==> config.mk <==
export PLATFORM = ihp-sg13g2
export DESIGN_NAME = apb_stream_master
export DESIGN_NICKNAME = d
export VERILOG_FILES = /design/src/rtl/apb_stream_master.sv
export SDC_FILE = /design/constraint.sdc
export NUM_CORES = 1
export LEC_CHECK = 0
export BUFFER_PORTS_ARGS = -buffer_cell sg13g2_buf_2
export CORE_MARGIN = 25
export CORE_UTILIZATION = 35
export DETAILED_ROUTE_END_ITERATION = 10
export PLACE_DENSITY = 0.51
export REMOVE_ABC_BUFFERS = 1
export SLEW_MARGIN = 20
export SYNTH_ARGS = -nofsm -noshare
export SYNTH_HDL_FRONTEND = slang
export SYNTH_SLANG_ARGS = --single-unit
==> constraint.sdc <==
create_clock -name PCLK -period 2.12 [get_ports PCLK]
set_input_delay 0.106 -clock PCLK [delete_from_list [all_inputs] [get_ports PCLK]]
set_output_delay 0.106 -clock PCLK [all_outputs]
set_load 0.005 [all_outputs]
==> src/rtl/apb_stream_master.sv <==
// Byte-stream to APB initiator: one framed command in, one APB transfer,
// status (and read data) bytes back out on the response stream.
module apb_stream_master #(
  parameter int unsigned TIMEOUT = 255
) (
  input  logic        PCLK,
  input  logic        PRESETn,
  input  logic        cmd_tvalid,
  output logic        cmd_tready,
  input  logic [7:0]  cmd_tdata,
  output logic        rsp_tvalid,
  input  logic        rsp_tready,
  output logic [7:0]  rsp_tdata,
  output logic [31:0] PADDR,
  output logic        PSEL,
  output logic        PENABLE,
  output logic        PWRITE,
  output logic [31:0] PWDATA,
  output logic [3:0]  PSTRB,
  output logic [2:0]  PPROT,
  input  logic [31:0] PRDATA,
  input  logic        PREADY,
  input  logic        PSLVERR
);

  localparam logic [7:0]  OP_WR     = 8'h01;
  localparam logic [7:0]  OP_RD     = 8'h02;
  localparam logic [7:0]  ST_OK     = 8'h00;
  localparam logic [7:0]  ST_SLVERR = 8'h01;
  localparam logic [7:0]  ST_TMO    = 8'h02;
  localparam logic [7:0]  ST_BADOP  = 8'hEE;
  localparam logic [15:0] WAIT_LAST = 16'(TIMEOUT - 1);

  typedef enum logic [2:0] {
    S_IDLE,
    S_ADDR,
    S_WDATA,
    S_SETUP,
    S_ACCESS,
    S_RESP
  } state_e;

  state_e      state_q, state_d;
  logic [1:0]  byte_cnt_q, byte_cnt_d;
  logic [15:0] wait_cnt_q, wait_cnt_d;
  logic        pwrite_q, pwrite_d;
  logic [31:0] paddr_q, paddr_d;
  logic [31:0] pwdata_q, pwdata_d;
  logic [39:0] rsp_buf_q, rsp_buf_d;
  logic [2:0]  rsp_left_q, rsp_left_d;

  logic cmd_fire;
  logic rsp_fire;
  logic [2:0] rsp_len;

  assign cmd_tready = (state_q == S_IDLE)
                   || (state_q == S_ADDR)
                   || (state_q == S_WDATA);
  assign rsp_tvalid = (state_q == S_RESP);
  assign rsp_tdata  = rsp_buf_q[7:0];

  assign PSEL    = (state_q == S_SETUP) || (state_q == S_ACCESS);
  assign PENABLE = (state_q == S_ACCESS);
  assign PWRITE  = pwrite_q;
  assign PADDR   = paddr_q;
  assign PWDATA  = pwdata_q;
  assign PSTRB   = pwrite_q ? 4'hF : 4'h0;
  assign PPROT   = 3'b000;

  assign cmd_fire = cmd_tvalid && cmd_tready;
  assign rsp_fire = rsp_tvalid && rsp_tready;
  assign rsp_len  = pwrite_q ? 3'd1 : 3'd5;

  always_comb begin
    state_d    = state_q;
    byte_cnt_d = byte_cnt_q;
    wait_cnt_d = wait_cnt_q;
    pwrite_d   = pwrite_q;
    paddr_d    = paddr_q;
    pwdata_d   = pwdata_q;
    rsp_buf_d  = rsp_buf_q;
    rsp_left_d = rsp_left_q;
    unique case (state_q)
      S_IDLE: begin
        if (cmd_fire) begin
          byte_cnt_d = 2'd0;
          if (cmd_tdata == OP_WR) begin
            pwrite_d = 1'b1;
            state_d  = S_ADDR;
          end else if (cmd_tdata == OP_RD) begin
            pwrite_d = 1'b0;
            state_d  = S_ADDR;
          end else begin
            rsp_buf_d  = {32'h0, ST_BADOP};
            rsp_left_d = 3'd1;
            state_d    = S_RESP;
          end
        end
      end
      S_ADDR: begin
        if (cmd_fire) begin
          paddr_d    = {cmd_tdata, paddr_q[31:8]};
          byte_cnt_d = byte_cnt_q + 2'd1;
          if (byte_cnt_q == 2'd3) begin
            state_d = pwrite_q ? S_WDATA : S_SETUP;
          end
        end
      end
      S_WDATA: begin
        if (cmd_fire) begin
          pwdata_d   = {cmd_tdata, pwdata_q[31:8]};
          byte_cnt_d = byte_cnt_q + 2'd1;
          if (byte_cnt_q == 2'd3) begin
            state_d = S_SETUP;
          end
        end
      end
      S_SETUP: begin
        wait_cnt_d = 16'd0;
        state_d    = S_ACCESS;
      end
      S_ACCESS: begin
        if (PREADY) begin
          rsp_buf_d[7:0]  = PSLVERR ? ST_SLVERR : ST_OK;
          rsp_buf_d[39:8] = pwrite_q ? 32'h0 : PRDATA;
          rsp_left_d      = rsp_len;
          state_d         = S_RESP;
        end else if (wait_cnt_q == WAIT_LAST) begin
          // Timed-out reads still return four (zero) data bytes
          rsp_buf_d  = {32'h0, ST_TMO};
          rsp_left_d = rsp_len;
          state_d    = S_RESP;
        end else begin
          wait_cnt_d = wait_cnt_q + 16'd1;
        end
      end
      S_RESP: begin
        if (rsp_fire) begin
          rsp_buf_d  = {8'h0, rsp_buf_q[39:8]};
          rsp_left_d = rsp_left_q - 3'd1;
          if (rsp_left_q == 3'd1) begin
            state_d = S_IDLE;
          end
        end
      end
      default: state_d = S_IDLE;
    endcase
  end

  always_ff @(posedge PCLK) begin
    if (!PRESETn) begin
      state_q    <= S_IDLE;
      byte_cnt_q <= 2'd0;
      wait_cnt_q <= 16'd0;
      pwrite_q   <= 1'b0;
      paddr_q    <= 32'h0;
      pwdata_q   <= 32'h0;
      rsp_buf_q  <= 40'h0;
      rsp_left_q <= 3'd0;
    end else begin
      state_q    <= state_d;
      byte_cnt_q <= byte_cnt_d;
      wait_cnt_q <= wait_cnt_d;
      pwrite_q   <= pwrite_d;
      paddr_q    <= paddr_d;
      pwdata_q   <= pwdata_d;
      rsp_buf_q  <= rsp_buf_d;
      rsp_left_q <= rsp_left_d;
    end
  end

endmodule

# After elaboration in Yosys (flattened, before gate mapping)

Index checks and enable logic that the tools add are counted.

Input bits: 46
Output and inout port bits: 84
Register bits after elaboration: 129
Logic and storage cells: 91

Multiplexer cells: 39
Reductions and logical operators: 18
$add $sub $neg: 3
Equal/unequal tests: 23

Operators by type and width:

| operator                                        | number |
|---|---|
| two-way mux 40 bit                              | 6 |
| one-hot mux 40 bit (3 select lines)             | 1 |
| two-way mux 3 bit                               | 18 |
| two-way mux 16 bit                              | 2 |
| two-way mux 32 bit                              | 1 |
| one-hot mux 16 bit (2 select lines)             | 1 |
| one-hot mux 3 bit (6 select lines)              | 1 |
| adder 16 x 1 -> 16 bit (second input constant)  | 1 |
| == test 16 x 8 -> 1 bit (second input constant) | 1 |
| != test 2 bit (second input constant)           | 7 |
| != test 2 x 1 -> 1 bit (second input constant)  | 5 |
| one-hot mux 3 bit (3 select lines)              | 1 |
| AND reduction 3 bit                             | 3 |
| == test 8 x 1 -> 1 bit (second input constant)  | 1 |
| == test 8 x 2 -> 1 bit (second input constant)  | 1 |
| AND reduction 8 bit                             | 1 |
| == test 3 x 1 -> 1 bit (second input constant)  | 2 |
| == test 3 x 2 -> 1 bit (second input constant)  | 2 |
| == test 3 bit (second input constant)           | 2 |
| AND reduction 6 bit                             | 1 |
| nonzero test 2 bit                              | 3 |
| two-way mux 1 bit                               | 4 |
| two-way mux 2 bit                               | 2 |
| two-way mux 4 bit                               | 1 |
| other kinds (11)                                | 15 |

# Longest topological paths before layout

Gate-level depths: netlist of run 1.

Word-level depth: 6
Gate-level depth with buffers: 9
Gate-level depth less buffers: 5

# Worst setup path before layout of run 1

No wires, ideal clock.

Path kind: register to register
Start: reg wait_cnt_q[4]
End: reg rsp_buf_q[26]
Setup time: 125 ps
Arrival time: 1132 ps
Slack: 862 ps
Path buffers: 3
Cell stages (with the launch flop): 9
Required time: 1995 ps
Clock period less this slack: 1258 ps
Cells stage by stage: dfrbpq_1 > nand4_1 > or3_2 > o21ai_1 > buf_4 > buf_16 > buf_8 > and3_1 > nor3_2

Word-level cells in the longest chain between the ends: 3

Ends and longest elaborated chain:

| item                             | RTL line | text |
|---|---|---|
| start: declaration               | 45       | `logic [15:0] wait_cnt_q, wait_cnt_d;` |
| start signal: assignment         | 163      | `wait_cnt_q <= wait_cnt_d;` |
| == test 16 x 8 -> 1 bit          | 128      | `end else if (wait_cnt_q == WAIT_LAST) begin` |
| != test 3 x 1 -> 1 bit (no line) | --       |  |
| AND reduction 6 bit (no line)    | --       |  |
| end signal: assignment           | 167      | `rsp_buf_q <= rsp_buf_d;` |
| end: declaration                 | 49       | `logic [39:0] rsp_buf_q, rsp_buf_d;` |

No other way between the ends.
A chain may end at the register's enable or synchronous reset.

# Worst setup path after layout of run 1

Start: reg wait_cnt_q[5]
End: reg rsp_buf_q[26]

The elaborated chain is that of the path after synthesis.

==> reports/results.tsv, run 1 <==
metric	value	unit
status	complete, but fails checks	
violations	max-fanout violations	
start_kind	flop	
finalSetupViolations	0	
power.net_switching	1.943	mW
antenna_found_initial	0	
sw_frac_of_total	22.66	%
clockBufferDepth	3	
via_per_inst	5.513	
fmax	614.0	MHz
die_x	235.9	um
netlist_instances	727	
setup_tns	0	ns
drc	0	
drive_gt1_share	17.66	%
critPathKind	reg2reg	
clk_pin_slew	0.03	ns
place_area	0.01389	sq mm
crit_chain	nand4_1, or3_2, o21ai_1, buf_1, buf_1, a21oi_1, nor3_2	
pwr_density_cell	547.2	mW/mm^2
num_rows	48	
hold_violations	0	
portBuffers	126	
finish.net_count	1106	
initial_core_util	35.99	%
crit_buf_inv	2	
drv_fanout	1	
root_buffer	buf_8	
clkSinkCount	129	
endpoint_kind	flop	
max_stage_delay	0.25	ns
skew	0.01168	ns
ys_seq_area_share	52.23	%
maxCapViolCount	0	
synthDistinctLibCells	37	
dr.pass1.iters	4	
diodes	0	
pwr-share-clk	36.5	%
cts_setup_buffers	0	
tightest_slew	0.4144	ns
grt_pass1_wl	41560	um
arrival	1.86	ns
gp_congestion	0.5403	
p_comb_share	17.7	%
finalMaxSlewViolations	0	
min_period	1.629	ns
die_h	235.9	um
insertion_delay	0.37	ns
synth_top_area_cell	dfrbpq_1	
cp_slowest_cell	or3_2	
holdBufCountCts	17	
dieArea	0.05567	sq mm
final_cell_mix	dfrbpq_1 (129), tiehi (129), buf_2 (128), a21oi_1 (109), nand2_1 (92)	
syn_avg_cell_area	16.64	sq um
p_leak	1203	nW
drt_iter0_drc	278	
syn_area	0.01210	sq mm
crit_fanout	8	
cp.required	2.36	ns
wl	26740	um
grt.overflow.total	0	
syn2layout_area_growth	29.54	%
path_common_cell	buf_1	
yosys_warnings	1	
internal_power	6.633	mW
stdcell_area	0.01567	sq mm
hp-class	in2reg	
cts_resized	0	
grt_max_degree	17	
h-tree-depth	5	
hpwl	20670	um
rsz0062_at_grt	false	
ir_drop	0.01344	V
grtUsageTotal	6.512	%
wire_per_inst	25.25	um
core_area	0.03362	sq mm
synth_top_area_share	52.23	%
slew_headroom	83.47	%
io_pins	130	
cts_tree	done	
synthTopCellsByArea	dfrbpq_1 (52%), a21oi_1 (8.2%), nand2_1 (5.5%), o21ai_1 (4.3%), nor3_1 (2.9%)	
num_vias	5838	
critPathTopFamily	simple AND/OR/NAND/NOR gates	
cts_made_buffers	49	
power_frac_seq	45.9	%
grt_pass1_vias	6218	
fin_crit_sh	76.82	%
ant_nets	0	
tapCellCount	0	
synth.ff_latch_count	129	
-- cell usage after synthesis, drive strengths merged --
library cell,number
o21ai,58
nor2b,4
or3,6
inv,12
nand3b,3
a21o,3
tielo,1
xor2,5
a22oi,28
nand2b,35
nand4,10
and2,11
nor4,10
and3,26
mux2,3
a21oi,111
dfrbpq,129
tiehi,1
or4,3
or2,1
and4,2
nor3,41
a221oi,3
xnor2,2
nand3,18
nor2,30
buf,79
nand2,92
-- worst reg2reg max path, delay by kind of cell, from the launching register on --
kind | cells | stage delay [ns]
AOI/OAI and AO/OA | 2 | 0.29
and+or+nand+nor | 3 | 0.58
DFF | 1 | 0.21
buffers and inverters | 2 | 0.43
-- power by group through the flow --
stage | registers [mW] | logic, mW | clock network [mW]
final | 3.93 | 1.52 | 3.13
after global routing | 3.96 | 1.71 | 3.32
after CTS | 3.94 | 1.53 | 3.19
after detailed placement | 3.96 | 1.50 | 0
after global placement | 3.97 | 1.49 | 0
after floorplan | 3.93 | 0.963 | 0
-- through the flow --
step | utilization, % | power [mW] | hold slack (ns) | setup slack, ns | cells
2_1_floorplan | - | 4.889 | 0.1931 | -1.047 | 778
3_3_place_gp | 41.31 | 5.459 | 0.2734 | 0.4850 | 992
3_5_place_dp | 41.31 | 5.466 | 0.2738 | 0.4500 | 992
4_1_cts | 46.63 | 8.657 | 0.01420 | 0.4233 | 1059
5_1_grt | 46.63 | 8.996 | 0.01082 | 0.2429 | 1059
6_report | 46.63 | 8.578 | 0.04623 | 0.4914 | 1059
-- per-layer routing --
layer | vias to the layer above | wire length [um] | GRT usage, %
Metal5 | - | 0 | 0
Metal2 | 2640 | 13400 | 15.12
Metal1 | 3167 | - | -
Metal3 | 31 | 13060 | 11.29
Metal4 | 0 | 275 | 0
-- cell families (layout without fill, tap and decap cells) --
| family | Yosys count | after routing | share of synthesized area [%] |
|---|---|---|---|
| compound gates | 203 | 203 | 15.95 |
| mux | 3 | 3 | 0.4499 |
| xor+xnor | 7 | 7 | 0.8398 |
| flops | 129 | 129 | 52.23 |
| simple gates | 292 | 292 | 22.09 |
| buf+inv | 91 | 293 | 8.323 |
| other cells | 2 | 132 | 0.1200 |
-- state kept, by name, indices dropped and copies added (netlist names) --
signal / flops
rsp_buf_q: 40
rsp_left_q: 3
PWRITE: 1
state_q: 3
PWDATA: 32
wait_cnt_q: 16
PADDR: 32
byte_cnt_q: 2
-- cell type report --
type / count / area [sq um]
fill: 2055 / 17940
sequential: 129 / 6320
multi-input combinational: 505 / 4759
timing repair buffer: 231 / 2063
clock buffer: 49 / 1504
tie: 132 / 958.0
inverter: 12 / 65.32
clock inverter: 1 / 5.443
-- path summary, 6_finish.rpt --
path	cells after the start	from	slack, ns	to
max	7	wait_cnt_q[5]	0.49	rsp_buf_q[26]
min	4	PRDATA[15]	0.05	rsp_buf_q[23]
max reg2reg	7	wait_cnt_q[5]	0.49	rsp_buf_q[26]
min reg2reg	2	rsp_buf_q[7]	0.28	rsp_buf_q[7]
Power figures use the tool's default switching activity.
==> run 2, diff against run 1 <==
Clock period 2.12 ns to 1.5 ns, I/O delays scaled along.
==> run 2 against run 1 <==
Compared with the run above:
- the flow still finishes with violations (max-fanout violations)
- clock skew decreased by 0.0067 ns
- critical path depth increased by 1
- final cell count increased by 4.2%
- core utilization increased by 1.8 points
- cell area increased by 3.8%
- maximum frequency increased by 17%
- worst setup slack got worse by 0.38 ns
- combinational power increased by 59%
- routed wire length increased by 1.5%
- global-route usage about the same
- worst hold slack got worse by 0.040 ns
- count of clock-buffer cells in the layout unchanged
- critical endpoint is now rsp_buf_q[30]
- largest power group unchanged
==> reports/results.tsv, run 2 (synthesized netlist as in run 1, its figures left out) <==
metric	value	unit	change
grtUsageTotal	6.486	%	-0.026 points
min_period	1.391	ns	-0.2371 ns
endpoint	rsp_buf_q[30]		
initial_core_util	35.99	%	unchanged
largest_reg_flops	40		unchanged
r2r-start	state_q[0]		
maxCapViolCount	0		unchanged
status	complete, but fails checks		
slew_headroom	86.99	%	+3.5 points
core_area	0.03362	sq mm	unchanged
num_rows	48		unchanged
fin_crit_sh	92.77	%	+16 points
grt_pass1_vias	6343		+2.0%
dpl.cell_count	1023		+3.1%
dieArea	0.05567	sq mm	unchanged
dr.pass1.iters	4		unchanged
h-tree-depth	5		unchanged
clockBufferDepth	3		unchanged
drive_gt1_share	20.20	%	+2.5 points
die_h	235.9	um	unchanged
syn2layout_area_growth	34.49	%	
root_buffer	buf_8		
portBuffers	126		unchanged
grt_max_degree	17		unchanged
grt_pass1_wl	41770	um	+0.52%
tightest_slew	0.3263	ns	-0.08807 ns
regMostFlops	rsp_buf_q		
via_per_inst	5.412		-1.8%
violations	max-fanout violations		
hp-class	in2reg		
clkSinkCount	129		unchanged
antenna_found_initial	0		unchanged
final_common_cell	buf_2		
hpwl	20820	um	+0.68%
ir_drop	0.009769	V	-27%
r2r_slack	0.11	ns	-0.38 ns
cts_tree	done		
cp.required	1.73	ns	-0.63 ns
drt_iter0_drc	191		-31%
arrival	1.62	ns	-0.24 ns
drc	0		unchanged
diodes	0		unchanged
r2r_cells	8		+1
stdcell_count	1104		+4.2%
wl	27150	um	+1.5%
p_leak	1171	nW	-2.7%
grt.overflow.total	0		unchanged
cts_made_buffers	49		unchanged
place_area	0.01426	sq mm	+2.7%
critPathKind	reg2reg		
wire_per_inst	24.59	um	-2.6%
power.total	12.42	mW	+45%
finalSetupViolations	0		unchanged
endpoint_kind	flop		
crit_fanout	8		unchanged
worstSetupStartpoint	state_q[0]		
wl_metal3	13140	um	+0.65%
fmax	718.7	MHz	+17%
die_x	235.9	um	unchanged
insertion_delay	0.37	ns	about the same
hold_violations	0		unchanged
stdcell_area	0.01627	sq mm	+3.8%
skew	0.005001	ns	-0.006675 ns
fillers	2040		-0.73%
ant_nets	0		unchanged
io_pins	130		unchanged
reg2reg_to	rsp_buf_q[30]		
clk_pin_slew	0.02	ns	about the same
finalMaxSlewViolations	0		unchanged
tapCellCount	0		unchanged
finish.net_count	1151		+4.1%
metal4_length	130	um	-53%
drv_fanout	1		unchanged
num_vias	5975		+2.3%
final_cell_mix	buf_2 (145), tiehi (129), dfrbpq_1 (126), a21oi_1 (109), buf_1 (95)		
gp_congestion	0.5437		+0.63%
wl_metal2	13870	um	+3.5%
setup_tns	0	ns	unchanged
start_kind	flop		
pwr_density_cell	763.0	mW/mm^2	+39%
[run 2: worst min-delay path by stage]
stage          slack (ns)  cells past startpoint        from            end
6_report            0.006                      4     PSLVERR   rsp_buf_q[0]
2_1_floorplan        0.16                      2     PRESETn  rsp_left_q[0]
4_1_cts            0.0006                      4     PSLVERR   rsp_buf_q[0]
3_5_place_dp         0.24                      3  PRDATA[26]  rsp_buf_q[34]
5_1_grt             0.003                      4   PRDATA[4]  rsp_buf_q[12]
3_3_place_gp         0.24                      3  PRDATA[24]  rsp_buf_q[32]
[run 2: worst max-delay path, stage by stage, from the launching register on]
cell      delay (ns)
dfrbpq_1        0.23
buf_2           0.15
buf_2           0.13
nor4_2          0.20
buf_8           0.14
buf_1           0.14
a22oi_1         0.09
and3_1          0.10
nor3_1          0.09
[run 2: layout make-up]
cell class	instances	area (sq um)	area share [%]
clock buffers	49	1504	9.243
clock inverters	1	5.443	0.03345
inverters	12	67.13	0.4125
multi-input cells	505	4779	29.37
flip-flops and latches	129	6325	38.87
tie cells	132	958.0	5.887
repair buffers	276	2635	16.19
[run 2: repair_timing]
| action | in CTS | in global routing |
|---|---|---|
| setup buffers | 0 | 7 |
| hold buffers | 24 | 0 |
| setup endpoints to repair | 0 | 50 |
| gates resized for setup | 0 | 18 |
| hold endpoints to repair | 31 | 0 |
[run 2: metal layers]
layer / part of all wire [%] / global-route usage (%) / vias up
Metal5: 0.018 / 0 / -
Metal4: 0.48 / 0 / 2
Metal3: 48 / 11.37 / 42
Metal2: 51 / 14.90 / 2678
Metal1: - / - / 3253
[run 2: power breakdown]
group	switching, mW	internal [mW]	total (mW)
clock	1.29	3.16	4.45
combinational	1.32	1.09	2.41
sequential	0.206	5.34	5.55
total	2.82	9.59	12.4
[run 2: per-stage QoR]
step                      util (%)  worst slack [ns]  hold WS, ns
after floorplan                  -            -1.667       0.1621
after global placement       42.38            0.1029       0.2406
after detailed placement     42.41          0.001225       0.2422
after CTS                    48.06          0.004250    0.0006006
after global routing         48.41         -0.005730     0.003329
final                        48.41            0.1085     0.006357
==> run 3, diff against run 2 <==
--- a/config.mk
+++ b/config.mk
@@ -7,5 +7,4 @@
 export LEC_CHECK = 0
 export BUFFER_PORTS_ARGS = -buffer_cell sg13g2_buf_2
-export CORE_MARGIN = 25
 export CORE_UTILIZATION = 35
 export DETAILED_ROUTE_END_ITERATION = 10
==> constraint.sdc (replaced) <==
create_clock -name PCLK -period 1.5 [get_ports PCLK]
set_input_delay 0.3 -clock PCLK [delete_from_list [all_inputs] [get_ports PCLK]]
set_output_delay 0.3 -clock PCLK [all_outputs]
set_load 0.005 [all_outputs]
==> run 3 against run 2 <==
Compared with the run above:
- the flow still finishes with violations (max-fanout violations)
- maximum frequency decreased by 0.94%
- global-route usage grew 0.45 points
- critical path type unchanged
- core utilization down 0.75 points
- clock power decreased by 0.9%
- first-iteration DRC count rose by 19%
- largest power group unchanged
- highest routed layer is now Metal4
- routed wire length decreased by 7.1%
- via count down 2.5%
==> reports/results.tsv, run 3 (synthesized netlist as in run 1, its figures left out) <==
metric	value	unit	change
dieArea	0.04881	sq mm	-12%
die_x	220.9	um	-6.4%
insertion_delay	0.37	ns	about the same
critPathKind	reg2reg		
h-tree-depth	5		unchanged
slew_headroom	88.02	%	+1.0 points
violations	max-fanout violations		
via_per_inst	5.360		-0.97%
status	complete, but fails checks		
root_buffer	buf_8		
cts_made_buffers	49		unchanged
min_period	1.405	ns	+0.01327 ns
wire_per_inst	23.21	um	-5.6%
place_area	0.01445	sq mm	+1.4%
fillers	2039		-0.049%
final_cell_mix	buf_2 (142), tiehi (129), dfrbpq_1 (125), a21oi_1 (109), buf_1 (98)		
largest_reg_flops	40		unchanged
final_common_cell	buf_2		
dr.pass1.iters	4		unchanged
grt.overflow.total	0		unchanged
drv_fanout	1		unchanged
crit_chain	nand2_1, or3_2, o21ai_1, buf_8, buf_8, buf_2, a21oi_1, nor3_1		
drive_gt1_share	20.98	%	+0.78 points
grt_max_degree	17		unchanged
critPathTopFamily	simple AND/OR/NAND/NOR gates		
cts_tree	done		
holdWs	0.1021	ns	+0.09573 ns
p_leak	1185	nW	+1.2%
gp_congestion	0.5095		-6.3%
path_common_cell	buf_8		
regMostFlops	rsp_buf_q		
pwr_density_cell	776.7	mW/mm^2	+1.8%
clockBufferDepth	3		unchanged
crit_fanout	8		unchanged
max_stage_delay	0.23	ns	about the same
hold_violations	0		unchanged
drt_iter0_drc	227		+19%
cp_slowest_cell	or3_2		
drc	0		unchanged
start_kind	flop		
ant_nets	0		unchanged
die_h	220.9	um	-6.4%
arrival	1.63	ns	about the same
dpl.cell_count	1033		+0.98%
grt_pass1_wl	39440	um	-5.6%
finalMaxSlewViolations	0		unchanged
fmax	711.9	MHz	-0.94%
grtUsageTotal	6.936	%	+0.45 points
num_rows	48		unchanged
core_area	0.03362	sq mm	unchanged
tapCellCount	0		unchanged
endpoint_kind	flop		
stdcell_count	1087		-1.5%
hp-class	in2reg		
grt_pass1_vias	6222		-1.9%
num_vias	5826		-2.5%
crit_buf_inv	3		-1
ir_drop	0.01699	V	+74%
syn2layout_area_growth	32.40	%	
maxCapViolCount	0		unchanged
tightest_slew	0.3005	ns	-0.02583 ns
diodes	0		unchanged
clkSinkCount	129		unchanged
skew	0.005241	ns	+0.0002401 ns
initial_core_util	35.99	%	unchanged
stdcell_area	0.01602	sq mm	-1.5%
fin_crit_sh	93.65	%	+0.88 points
cp.required	1.73	ns	about the same
finalSetupViolations	0		unchanged
hpwl	19420	um	-6.7%
holdBufCountCts	0		-100%
finish.net_count	1134		-1.5%
antenna_found_initial	0		unchanged
portBuffers	126		unchanged
wl	25230	um	-7.1%
clk_pin_slew	0.02	ns	about the same
io_pins	130		unchanged
run 3: cell count changes in the layout (fill, tap and decap cells not counted), moves of 2 or more:
cell and change:
dlygate4sd3_1 -24, buf_8 +5, buf_1 +3, buf_2 -3, buf_4 +2
run 3: final timing paths:
check                      from             to  slack [ns]  depth (start not counted)
setup / recovery  wait_cnt_q[1]  rsp_buf_q[29]         0.1                          8
hold / removal       PRDATA[24]  rsp_buf_q[32]        0.10                          3
setup reg to reg  wait_cnt_q[1]  rsp_buf_q[29]         0.1                          8
hold reg to reg   rsp_buf_q[31]  rsp_buf_q[31]        0.29                          2
run 3: layout make-up:
cell class              count  area [sq um]  share of cell area, %
repair buffers            259          2384                  14.88
inverters                  12         70.76                 0.4417
clock inverters             1         5.443                0.03397
multi-input cells         505          4772                  29.78
tie cells                 132         958.0                  5.980
flip-flops and latches    129          6327                  39.49
clock buffers              49          1504                  9.388
run 3: repair_timing:
| action | 4_1_cts | 5_1_grt |
|---|---|---|
| setup buffers | 2 | 2 |
| setup endpoints to repair | 3 | 29 |
| pin swaps | 0 | 4 |
| gates resized for setup | 5 | 8 |
run 3: report_power, final:
part / internal [mW] / switching, mW
registers: 5.35 / 0.203
clock network: 3.16 / 1.25
logic: 1.17 / 1.31
total: 9.68 / 2.77
run 3: worst min-delay path: cells and delay by family:
kind / cells / cell delay (ns)
and+or+nand+nor: 1 / 0.04
buffers and inverters: 1 / 0.06
AOI/OAI and AO/OA: 1 / 0.04
run 3: layer usage:
metal   GRT usage, %  wire length (um)
Metal5             0                 0
Metal4             0               177
Metal3         12.11             12040
Metal2         15.96             13010
run 3: through the flow:
stage | power, mW | util, % | setup slack (ns) | setup TNS [ns]
after CTS | 12.54 | 47.56 | -0.004246 | -0.004246
after detailed placement | 8.043 | 42.98 | -0.1280 | -3.124
after global routing | 13.02 | 47.66 | -0.01153 | -0.05148
after global placement | 8.038 | 42.98 | -0.1588 | -4.756
after floorplan | 6.909 | - | -1.692 | -120.27
final | 12.44 | 47.66 | 0.09524 | 0
